===== config.mk =====
export PLATFORM = asap7
export DESIGN_NAME = g3f_phase_mon
export DESIGN_NICKNAME = d
export VERILOG_FILES = /design/src/rtl/g3f_phase_mon.sv
export SDC_FILE = /design/constraint.sdc
export NUM_CORES = 1
export LEC_CHECK = 0
export BUFFER_PORTS_ARGS = -buffer_cell BUFx4_ASAP7_75t_R
export CAP_MARGIN = 20
export CORE_ASPECT_RATIO = 1.4
export CORE_MARGIN = 0.5
export CORE_UTILIZATION = 45
export CORNER = TC
export DETAILED_ROUTE_END_ITERATION = 8
export PLACE_DENSITY = 0.71
export SKIP_LAST_GASP = 1
export SLEW_MARGIN = 0
export SYNTH_ARGS = -nofsm -noshare
export SYNTH_HDL_FRONTEND = slang
export SYNTH_SLANG_ARGS = --single-unit

===== constraint.sdc =====
# times in ps, capacitances in fF
create_clock -name clk -period 910 [get_ports clk]
set_input_delay 182 -clock clk [delete_from_list [all_inputs] [get_ports clk]]
set_output_delay 182 -clock clk [all_outputs]
set_load 5 [all_outputs]

===== src/rtl/g3f_phase_mon.sv =====
// g3f_phase_mon: monitors the phase order of the three g3f phase inputs.
//
// Each phase input passes through a 2-flop synchronizer and a 1-flop edge register, so a
// rising edge is acted on at the 3rd clk edge after the input rises. A small FSM tracks the
// order of the edges. It locks to forward (A->B->C) or reverse (A->C->B) order after LOCK_N
// consecutive in-order edges. It flags repeated or simultaneous edges as glitches. A
// watchdog declares loss after TMO_CYC cycles without any phase edge.
//
// Optional feature: define G3F_MON_PERIOD_EN to measure the qa period in clk cycles. Without
// the macro, period and period_vld are tied to zero.
//
// Ports:
//   clk        - sole clock, rising edge
//   rst        - synchronous active-high reset
//   en         - monitor enable; low holds all state at reset values
//   qa/qb/qc   - asynchronous phase inputs
//   seq_fwd    - locked to forward order
//   seq_rev    - locked to reverse order
//   loss       - no phase edge for TMO_CYC cycles
//   glitch     - one-cycle pulse on a repeated or simultaneous edge
//   period     - clk cycles between the last two qa edges (macro only, else 0)
//   period_vld - one-cycle pulse when period updates (macro only, else 0)
module g3f_phase_mon #(
    parameter int unsigned TMO_CYC = 1024,
    parameter int unsigned LOCK_N  = 3
) (
    input  logic        clk,
    input  logic        rst,
    input  logic        en,
    input  logic        qa,
    input  logic        qb,
    input  logic        qc,
    output logic        seq_fwd,
    output logic        seq_rev,
    output logic        loss,
    output logic        glitch,
    output logic [15:0] period,
    output logic        period_vld
);

    typedef enum logic [2:0] {StIdle, StTrackFwd, StTrackRev, StLockFwd, StLockRev} state_e;
    typedef enum logic [1:0] {PhNone, PhA, PhB, PhC} phase_e;

    function automatic phase_e fwd_of(input phase_e p);
        case (p)
            PhA:     return PhB;
            PhB:     return PhC;
            PhC:     return PhA;
            default: return PhNone;
        endcase
    endfunction

    function automatic phase_e rev_of(input phase_e p);
        case (p)
            PhA:     return PhC;
            PhC:     return PhB;
            PhB:     return PhA;
            default: return PhNone;
        endcase
    endfunction

    logic [2:0]  sync1_q, sync2_q, edge_q;
    logic [2:0]  rise;
    state_e      state_q, state_d;
    phase_e      last_q, last_d, rise_ph;
    logic [3:0]  run_q, run_d;
    logic [15:0] wd_q, wd_d;
    logic        loss_q, loss_d, glitch_q, glitch_d;
    logic        single, multi, bad_ev, loss_hit;

    assign rise     = sync2_q & ~edge_q;
    assign multi    = (rise[0] & rise[1]) | (rise[0] & rise[2]) | (rise[1] & rise[2]);
    assign single   = (rise != 3'b000) & ~multi;
    // A repeated phase counts as illegal as well as simultaneous phases.
    assign bad_ev   = multi | (single & (rise_ph == last_q));
    assign wd_d     = (rise != 3'b000) ? 16'd0 :
                      (wd_q == 16'(TMO_CYC)) ? wd_q : wd_q + 16'd1;
    assign loss_hit = (wd_d == 16'(TMO_CYC));

    always_comb begin
        rise_ph = PhNone;
        case (rise)
            3'b001:  rise_ph = PhA;
            3'b010:  rise_ph = PhB;
            3'b100:  rise_ph = PhC;
            default: rise_ph = PhNone;
        endcase
    end

    // State register.
    always_ff @(posedge clk) begin
        if (rst || !en) begin
            sync1_q  <= '0;
            sync2_q  <= '0;
            edge_q   <= '0;
            state_q  <= StIdle;
            last_q   <= PhNone;
            run_q    <= '0;
            wd_q     <= '0;
            loss_q   <= 1'b0;
            glitch_q <= 1'b0;
        end else begin
            sync1_q  <= {qc, qb, qa};
            sync2_q  <= sync1_q;
            edge_q   <= sync2_q;
            state_q  <= state_d;
            last_q   <= last_d;
            run_q    <= run_d;
            wd_q     <= wd_d;
            loss_q   <= loss_d;
            glitch_q <= glitch_d;
        end
    end

    // Next-state logic.
    always_comb begin
        state_d  = state_q;
        last_d   = last_q;
        run_d    = run_q;
        loss_d   = loss_q;
        glitch_d = 1'b0;
        if (bad_ev) begin
            glitch_d = 1'b1;
            state_d  = StIdle;
            last_d   = PhNone;
            run_d    = '0;
        end else if (single) begin
            loss_d = 1'b0;
            last_d = rise_ph;
            if (last_q == PhNone) begin
                state_d = StIdle;
                run_d   = '0;
            end else if (rise_ph == fwd_of(last_q)) begin
                if (state_q == StTrackFwd || state_q == StLockFwd) begin
                    run_d = (run_q == 4'd15) ? run_q : run_q + 4'd1;
                    if (state_q == StTrackFwd && run_d >= 4'(LOCK_N)) state_d = StLockFwd;
                end else begin
                    state_d = StTrackFwd;
                    run_d   = 4'd1;
                end
            end else if (rise_ph == rev_of(last_q)) begin
                if (state_q == StTrackRev || state_q == StLockRev) begin
                    run_d = (run_q == 4'd15) ? run_q : run_q + 4'd1;
                    if (state_q == StTrackRev && run_d >= 4'(LOCK_N)) state_d = StLockRev;
                end else begin
                    state_d = StTrackRev;
                    run_d   = 4'd1;
                end
            end
        end
        if (loss_hit) begin
            loss_d  = 1'b1;
            state_d = StIdle;
            last_d  = PhNone;
            run_d   = '0;
        end
    end

    // Outputs.
    always_comb begin
        seq_fwd = (state_q == StLockFwd);
        seq_rev = (state_q == StLockRev);
        loss    = loss_q;
        glitch  = glitch_q;
    end

`ifdef G3F_MON_PERIOD_EN
    logic [15:0] per_cnt_q, per_cnt_d, period_q, period_d;
    logic        per_ref_q, per_ref_d, per_vld_q, per_vld_d;

    always_ff @(posedge clk) begin
        if (rst || !en) begin
            per_cnt_q <= '0;
            period_q  <= '0;
            per_ref_q <= 1'b0;
            per_vld_q <= 1'b0;
        end else begin
            per_cnt_q <= per_cnt_d;
            period_q  <= period_d;
            per_ref_q <= per_ref_d;
            per_vld_q <= per_vld_d;
        end
    end

    // per_ref_q marks that a valid reference qa edge exists to measure from.
    always_comb begin
        per_cnt_d = (per_cnt_q == 16'hFFFF) ? per_cnt_q : per_cnt_q + 16'd1;
        period_d  = period_q;
        per_ref_d = per_ref_q;
        per_vld_d = 1'b0;
        if (bad_ev) begin
            per_ref_d = 1'b0;
        end else if (single && rise[0]) begin
            per_cnt_d = 16'd1;
            per_ref_d = 1'b1;
            if (per_ref_q) begin
                period_d  = per_cnt_q;
                per_vld_d = 1'b1;
            end
        end
        if (loss_hit) per_ref_d = 1'b0;
    end

    assign period     = period_q;
    assign period_vld = per_vld_q;
`else
    assign period     = 16'd0;
    assign period_vld = 1'b0;
`endif

endmodule


---- After elaboration in Yosys (flattened, before gate mapping) ----
Cells that the tools add are included.
storage, ports and cells
  flip-flop bits (word level) ............. 36
  input port bits ......................... 6
  output and inout bits ................... 21
  word-level logic and storage cells ...... 85
operators by class
  $add $sub $neg .......................... 2
  order comparisons ....................... 1
  equality and inequality tests ........... 19
  mux-type cells .......................... 29
  bitwise logic cells ..................... 11
  reductions and logical operators ........ 14
operators with widths
  cell                                                                                 count
  16-bit by 11-bit equality test with 1-bit output, second input constant              2
  16-bit two-way mux                                                                   2
  4-bit two-way mux                                                                    6
  3-bit two-way mux                                                                    7
  2-bit case mux with 3 select lines                                                   3
  16-bit by 1-bit adder with 16-bit output, second input constant                      1
  2-bit two-way mux                                                                    7
  3-bit by 2-bit equality test with 1-bit output, second input constant                3
  4-bit by 3-bit != test with 1-bit output, second input constant                      2
  2-bit equality test                                                                  3
  3-bit by 1-bit equality test with 1-bit output, second input constant                2
  3-bit equality test, second input constant                                           2
  3-bit nonzero test                                                                   2
  1-bit AND                                                                            5
  4-bit by 1-bit adder with 4-bit output, second input constant                        1
  2-bit equality test, second input constant                                           2
  4-bit equality test, second input constant                                           1
  4-bit by 2-bit greater-or-equal comparator with 1-bit output, second input constant  1
  1-bit two-way mux                                                                    4
  2-bit AND reduction                                                                  2
  4-bit AND reduction                                                                  1
  3-bit AND                                                                            1
  1-bit logical OR                                                                     3
  3-bit inverter                                                                       1
  other kinds (9)                                                                      12

---- Logic depth before layout (Yosys ltp) ----
Gate-level depths: netlist of the first run.
  depth in word-level cells ............... 19
  mapped depth ............................ 9
  depth with buffers taken out ............ 8

---- Worst setup path after synthesis of the first run ----
No wires, ideal clock.
  path type ............................... reg-to-reg
  start point ............................. register wd_q[0]
  end point ............................... register last_q[0]
  library setup time ...................... 6.8 ps
  arrival time ............................ 410.1 ps
  required time ........................... 903.2 ps
  path slack .............................. 493.1 ps
  cell stages (with the launch flop) ...... 10
  path buffers ............................ 1
  period minus slack after synthesis ...... 416.9 ps
  cells stage by stage .................... DFFHQNx1 > OR5x1 > BUFx6f > OR4x2 > OR3x1 > XOR2x2 > OR4x1 > OR4x1 > AND3x2 > OA211x2
on the way
  word-level cells in the longest chain between the ends .. 5
  elaborated cells on any way between the ends .. 6
  those cells by class .................... add/sub: 1; eq/ne: 2; mux: 2; reduce/logical: 1
ends and longest elaborated chain
  element                                                                                                       RTL line  RTL
  from (decl)                                                                                                   67        logic [15:0] wd_q, wd_d;
  from (signal assigned)                                                                                        109       wd_q <= wd_d;
  16-bit by 1-bit adder with 16-bit output or 16-bit by 11-bit equality test with 1-bit output (tied branches)  77        (wd_q == 16'(TMO_CYC)) ? wd_q : wd_q + 16'd1;
  16-bit two-way mux *                                                                                          77
  16-bit two-way mux *                                                                                          76        assign wd_d = (rise != 3'b000) ? 16'd0 :
  16-bit by 11-bit equality test with 1-bit output *                                                            78        assign loss_hit = (wd_d == 16'(TMO_CYC));
  3-bit OR reduction (no source line) *                                                                         --
  to (signal assigned)                                                                                          97        last_q <= PhNone;
  to (signal assigned)                                                                                          107       last_q <= last_d;
  to (decl)                                                                                                     65        phase_e last_q, last_d, rise_ph;
Mark *: on every way between the ends. The rest lies on a longest branch, timed or not.
A chain may end at the register's enable or synchronous reset.

---- Final worst setup path of the first run ----
  start point ............................. register wd_q[0]
  end point ............................... register last_q[1]
Same word-level chain as after synthesis.

==> impl_metrics.toml, run 1 <==
[sta]
slew_headroom_pct = 72.3
setup_violations = 0
finalSetupTns_ps = 0
max_freq_ghz = 2.23
fin_skew_ps = 4.65
rsz0062_at_grt = "no"
hold_viol = 0
period_share_pct = 49.3
finalMaxSlewViolations = 0
period_minus_slack_ps = 449
max_slew.worst_pin.slew_ps = 88.8

[drt]
vias_per_cell = 6.12
wl_per_cell_um = 1.44
ant_nets = 0
wirelength_um = 453
vias = 1922
drt_iter0_markers = 64
drc = 0
dr.pass1.iters = 3

[logic_synthesis]
synth_fa_ha_area_share_pct = 0
netlist-cell-type-count = 35
synth_xor_area_share_pct = 5.94
ys.flop_type = "DFFHQNx1"
ys_warn_count = 1
synth-seq-area-share_pct = 35.4
synth_comb_area_leader = "simple AND/OR/NAND/NOR gates"
async_flop_share_pct = 0
synth_simple_gate_area_share_pct = 33.2
synth_area_um2 = 29.7
synth_compound_area_share_pct = 16.7
syn_inst = 235
syn_avg_cell_area_um2 = 0.126
ys_seq_elements = 36

[critical_path]
crit_path_end_kind = "register"
cp_top_family = "simple AND/OR/NAND/NOR gates"
crit_chain = "OR5x1, OR4x2, OR3x1, XOR2x2, OR4x1, OR4x1, AND3x2, OA211x2"
slowest_stage = "DFFHQNx1"
max_stage_delay_ps = 78
crit_top_cell = "OR4x1"
worstPathArrival_ps = 499
cp.required_ps = 960
cp_max_fo = 9
criticalPathCategory = "register to register"
cp-start-kind = "register"
cp_num_buf_inv = 0

[cts]
cts_tree = "built"
ctsResizeCount = 0
cts_setup_buffers = 0
cts_hold_buf = 0
numCtsBuffers = 5
clk_latency_ps = 52
htreeDepth = 2
clk_pin_slew_ps = 33
clock_sinks = 36
cts-root-buf = "BUFx2"
cts_buffer_depth = 2

[layout]
final_common_cell = "DFFHQNx1"
syn_to_final_growth_pct = 8.40
drive_gt1_share_pct = 30.3
fin_area_um2 = 32.2
antennaDiodeCount = 0
mostFrequentLayoutCells = "DFFHQNx1 (36), AND3x1 (23), AND2x2 (21)"
fillers = 355
nNetsFinal = 250

[power]
finalPower_mw = 0.0799
p_leak_nw = 29.5
ir_worst_vdd_v = 0.000704
powerDensity_mw_per_mm2 = 2480

[grt]
grt_pass1_wl_um = 766
grt_util_all_layers_pct = 7.24
grt_pass1_vias = 1802
grt_max_degree = 14
grt-ovfl-total = 0

[floorplanning]
die_y_um = 10.6
io-pin-count = 27
chipWidth_um = 7.86
coreArea_um2 = 64.3
dieArea_um2 = 83.4
start_util_pct = 46.2
rows = 35

[place]
port_buffers = 9
placed_area_um2 = 31.6
dp_hpwl_um = 349
place.gp.congestion = 0.507

[min_path]
min_path_type = "register to register"

[status]
status = "completed"

[job]
max_cap_viol_count = 0
==> where the power goes <==
group | switching (mW) | internal [mW] | leakage, nW
sequential | 0.000531 | 0.0469 | 7.90
clock | 0.0149 | 0.00960 | 0.614
combinational | 0.00529 | 0.00263 | 21.0
==> path summary, 6_finish.rpt <==
| path | startpoint | end | slack, ps | depth (start not counted) |
|---|---|---|---|---|
| worst max-delay path | wd_q[0]$_SDFF_PP0_ | last_q[1]$_SDFFE_PP0P_ | 461 | 8 |
| worst min-delay path | sync1_q[0]$_SDFF_PP0_ | sync2_q[0]$_SDFF_PP0_ | 49 | 1 |
| worst max register to register | wd_q[0]$_SDFF_PP0_ | last_q[1]$_SDFFE_PP0P_ | 461 | 8 |
| worst min register to register | sync1_q[0]$_SDFF_PP0_ | sync2_q[0]$_SDFF_PP0_ | 49 | 1 |
==> metrics by stage <==
stage	instances	hold WS [ps]	utilization, %	worst slack (ps)
after floorplan	251	48.9	-	493
after global placement	307	49.2	49.1	475
after detailed placement	307	49.3	49.1	469
after CTS	314	48.6	50.0	463
after global routing	314	49.2	50.0	451
final	314	48.7	50.0	461
==> area by class of cell <==
class | count | area [um^2] | area share, %
sequential | 36 | 10.5 | 32.6
tie | 17 | 0.744 | 2.31
tap | 70 | 2.04 | 6.34
inverter | 19 | 0.831 | 2.58
clock buffer | 7 | 0.598 | 1.86
multi-input combinational | 156 | 16.5 | 51.4
timing repair buffer | 9 | 0.919 | 2.85
==> per-layer routing <==
| metal | up-vias | track usage (%) | wire [um] |
|---|---|---|---|
| M5 | 0 | 2.55 | 12 |
| M1 | 809 | - | - |
| M6 | 0 | 0 | 0 |
| M7 | - | 0 | 0 |
| M4 | 20 | 1.61 | 17 |
| M2 | 1034 | 14.7 | 175 |
| M3 | 59 | 16.0 | 248 |
==> worst register-to-register path, delay by kind of cell, from the launching register on <==
family | cells | stage delay (ps)
AND/OR/NAND/NOR | 6 | 295
flip-flops | 1 | 78
XOR/XNOR | 1 | 30
AO/OA/AOI/OAI | 1 | 43
==> state kept, by name (all words and copies together) (netlist names) <==
name / count
edge_q: 3
glitch: 1
last_q: 2
loss: 1
run_q: 4
state_q: 3
sync1_q: 3
sync2_q: 3
wd_q: 16
==> Yosys cell counts (3+ instances only) <==
master	count	area share [%]
AO21x1	7	2.1
NAND3x1	3	1.6
OA21x2	11	3.8
OR3x1	11	3.2
OAI21x1	5	2.0
OA211x2	5	2.0
NAND2x1	11	3.2
OR5x1	4	1.6
OR4x1	3	1.0
DFFHQNx1	36	35
BUFx2	21	5.2
AND4x1	5	1.7
AND2x2	21	6.2
OR4x2	3	1.2
INVx1	19	2.8
AND3x1	23	6.8
XOR2x2	9	4.9
AND5x1	3	1.2
NOR2x1	12	3.5
==> cells by family after synthesis <==
| group | after synthesis |
|---|---|
| XOR/XNOR | 11 |
| AND/OR/NAND/NOR | 104 |
| other | 1 |
| AO/OA/AOI/OAI | 41 |
| flip-flops | 36 |
| buffers and inverters | 42 |
Note: power is estimated with default switching activity, not from simulation.
==> run 2, diff against run 1 <==
- ABC_AREA: not set -> 1
- PLACE_DENSITY: 0.71 -> 0.73
- clock period: 910 -> 390 ps (I/O delays scaled with it)
==> run 2 against run 1 <==
Compared with the run above: worst setup slack worse by 430 ps; worst hold slack worse by 3.6 ps; flip-flop and latch count did not move; sequential power up 130%; count of clock-buffer cells in the layout unchanged.
==> impl_metrics.toml, run 2 <==
[sta]
max_freq_ghz = 2.81
finalMaxSlewViolations = 0
rsz0062_at_grt = "no"
setup_violations = 0
period_share_pct = 91.3
slew_headroom_pct = 68.5
max_slew.worst_pin.slew_ps = 101
finalSetupTns_ps = 0
whs_ps = 45.1
fin_skew_ps = 5.11
period_minus_slack_ps = 356
hold_viol = 0

[cts]
cts_buffer_depth = 2
cts_hold_buf = 0
clk_pin_slew_ps = 33
numCtsBuffers = 5
clock_sinks = 36
cts_setup_buffers = 0
htreeDepth = 2
cts_tree = "built"
cts-root-buf = "BUFx2"
clk_latency_ps = 52
ctsResizeCount = 0

[grt]
grt-ovfl-total = 0
grt_pass1_wl_um = 844
grt_pass1_vias = 2048
grt_max_degree = 15
grt_util_all_layers_pct = 7.02

[logic_synthesis]
ys_seq_elements = 36
synth_fa_ha_area_share_pct = 0
async_flop_share_pct = 0
ys.flop_type = "DFFHQNx1"
ys_warn_count = 1
synth_top_area_share_pct = 30.4
netlist-cell-type-count = 26
synth_commonest_cells = "NOR2x1 (47), DFFHQNx1 (36), INVx1 (36), NAND2x1 (30), BUFx2 (19)"
synth-seq-area-share_pct = 30.4
synth_top_area_cell = "DFFHQNx1"
synth_xor_area_share_pct = 2.32
synth_simple_gate_area_share_pct = 42.6
syn_inst = 292
synth_compound_area_share_pct = 15.0
synth_comb_area_leader = "simple AND/OR/NAND/NOR gates"
synth_area_um2 = 34.5
synth.area.top_cells = "DFFHQNx1 (30%), NOR2x1 (12%), NAND2x1 (7.6%)"
yosysMostFrequentCell = "NOR2x1"
syn_avg_cell_area_um2 = 0.118

[layout]
syn_to_final_growth_pct = 9.50
largest_reg_flops = 16
mostFrequentLayoutCells = "NOR2x1 (47), INVx1 (36), DFFHQNx1 (36)"
layoutNonFillerInstCount = 384
final_common_cell = "NOR2x1"
drive_gt1_share_pct = 18.5
regMostFlops = "wd_q"
fin_area_um2 = 37.8
nNetsFinal = 313
largestRegisters = "wd_q: 16 flops, run_q: 4 flops"
antennaDiodeCount = 0

[critical_path]
cp_max_fo = 9
critical_path.startpoint = "sync2_q[0]$_SDFF_PP0_"
cp.required_ps = 428
criticalPathCategory = "register to register"
crit_path_end_kind = "register"
worstPathArrival_ps = 394
cp-start-kind = "register"
rr_worst_depth = 11
r2r_start = "sync2_q[0]$_SDFF_PP0_"

[drt]
wirelength_um = 481
m3WireLength_um = 267
route.m4.wl_um = 16
dr.pass1.iters = 2
vias = 2144
vias_per_cell = 5.58
drt_iter0_markers = 25
wl_per_cell_um = 1.25
drc = 0
wl_m2_um = 184
ant_nets = 0

[floorplanning]
coreArea_um2 = 75.3
start_util_pct = 45.8
die_y_um = 11.4
io-pin-count = 27
chipWidth_um = 8.40
rows = 38
dieArea_um2 = 95.5

[power]
p_leak_nw = 32.5
powerDensity_mw_per_mm2 = 5220
ir_worst_vdd_v = 0.00125

[min_path]
min_path_type = "primary input to register"
min_from = "qa"
whs_path_depth = 2

[job]
max_cap_viol_count = 0

[place]
placed_area_um2 = 37.1
place.gp.congestion = 0.527
port_buffers = 9
dp_hpwl_um = 399
dp.cells = 376

[status]
status = "completed"
## run 2: cell types whose count changed after synthesis, moves of 4 or more
cell and delta:
OR5x1 -4, XOR2x2 -5, AND3x1 -10, INVx1 +17
NOR2x1 +35, NAND2x2 +4, OAI21x1 +10, AOI21x1 +14
NAND3x1 +10, OR3x1 -9, OA211x2 -4, OA21x2 -8
NOR3x1 +9, NAND2x1 +19
## run 2: stage by stage
| step | worst slack (ps) | utilization [%] | total power, mW |
|---|---|---|---|
| 2_1_floorplan | 64.2 | - | 0.139 |
| 3_3_place_gp | 39.2 | 49.2 | 0.139 |
| 3_5_place_dp | 38.0 | 49.2 | 0.139 |
| 4_1_cts | 30.7 | 50.2 | 0.199 |
| 5_1_grt | 13.7 | 50.2 | 0.204 |
| 6_report | 34.1 | 50.2 | 0.197 |
## run 2: cells by family after synthesis
| family | count (synthesis) |
|---|---|
| simple gates | 144 |
| buf+inv | 59 |
| compound gates | 47 |
| flops | 36 |
| xor+xnor | 5 |
| other cells | 1 |
## run 2: final cells by class
type / count / area [um^2]
repair buffers: 12 / 1.18
well taps: 76 / 2.22
fillers: 427 / 37.5
clock inverters: 1 / 0.0729
inverters: 39 / 1.75
clock buffers: 7 / 0.642
flip-flops and latches: 36 / 10.5
tie cells: 17 / 0.744
multi-input cells: 196 / 20.7
## run 2: worst max-delay path, cell delays in order (launching register included)
cell and delay, ps:
DFFHQNx1 65, INVx2 16, NAND2x2 20, NAND2x2 19, NOR2x2 25, INVx2 30
OR3x1 43, NAND3x1 23, NOR2x1 16, NAND3x1 18, OAI21x1 41, AOI21x1 23
## run 2: layer usage
metal	vias to the layer above	global-route usage, %	part of all wire, %
M1	926	-	-
M2	1144	14.2	38
M3	56	15.8	56
M4	18	1.83	3.3
M5	0	1.91	2.5
M6	0	0	0
M7	-	0	0
## run 2: final timing paths
path	end	slack [ps]
setup / recovery	state_q[1]$_SDFFE_PP0P_	34
hold / removal	sync1_q[0]$_SDFF_PP0_	45
setup reg to reg	state_q[1]$_SDFFE_PP0P_	34
hold reg to reg	sync2_q[0]$_SDFF_PP0_	48
## run 2: report_power, final
group	internal, mW	switching, mW	total, mW
Combinational	0.00692	0.0167	0.0237
Clock	0.0273	0.0360	0.0633
Sequential	0.109	0.000853	0.110
Total	0.144	0.0536	0.197
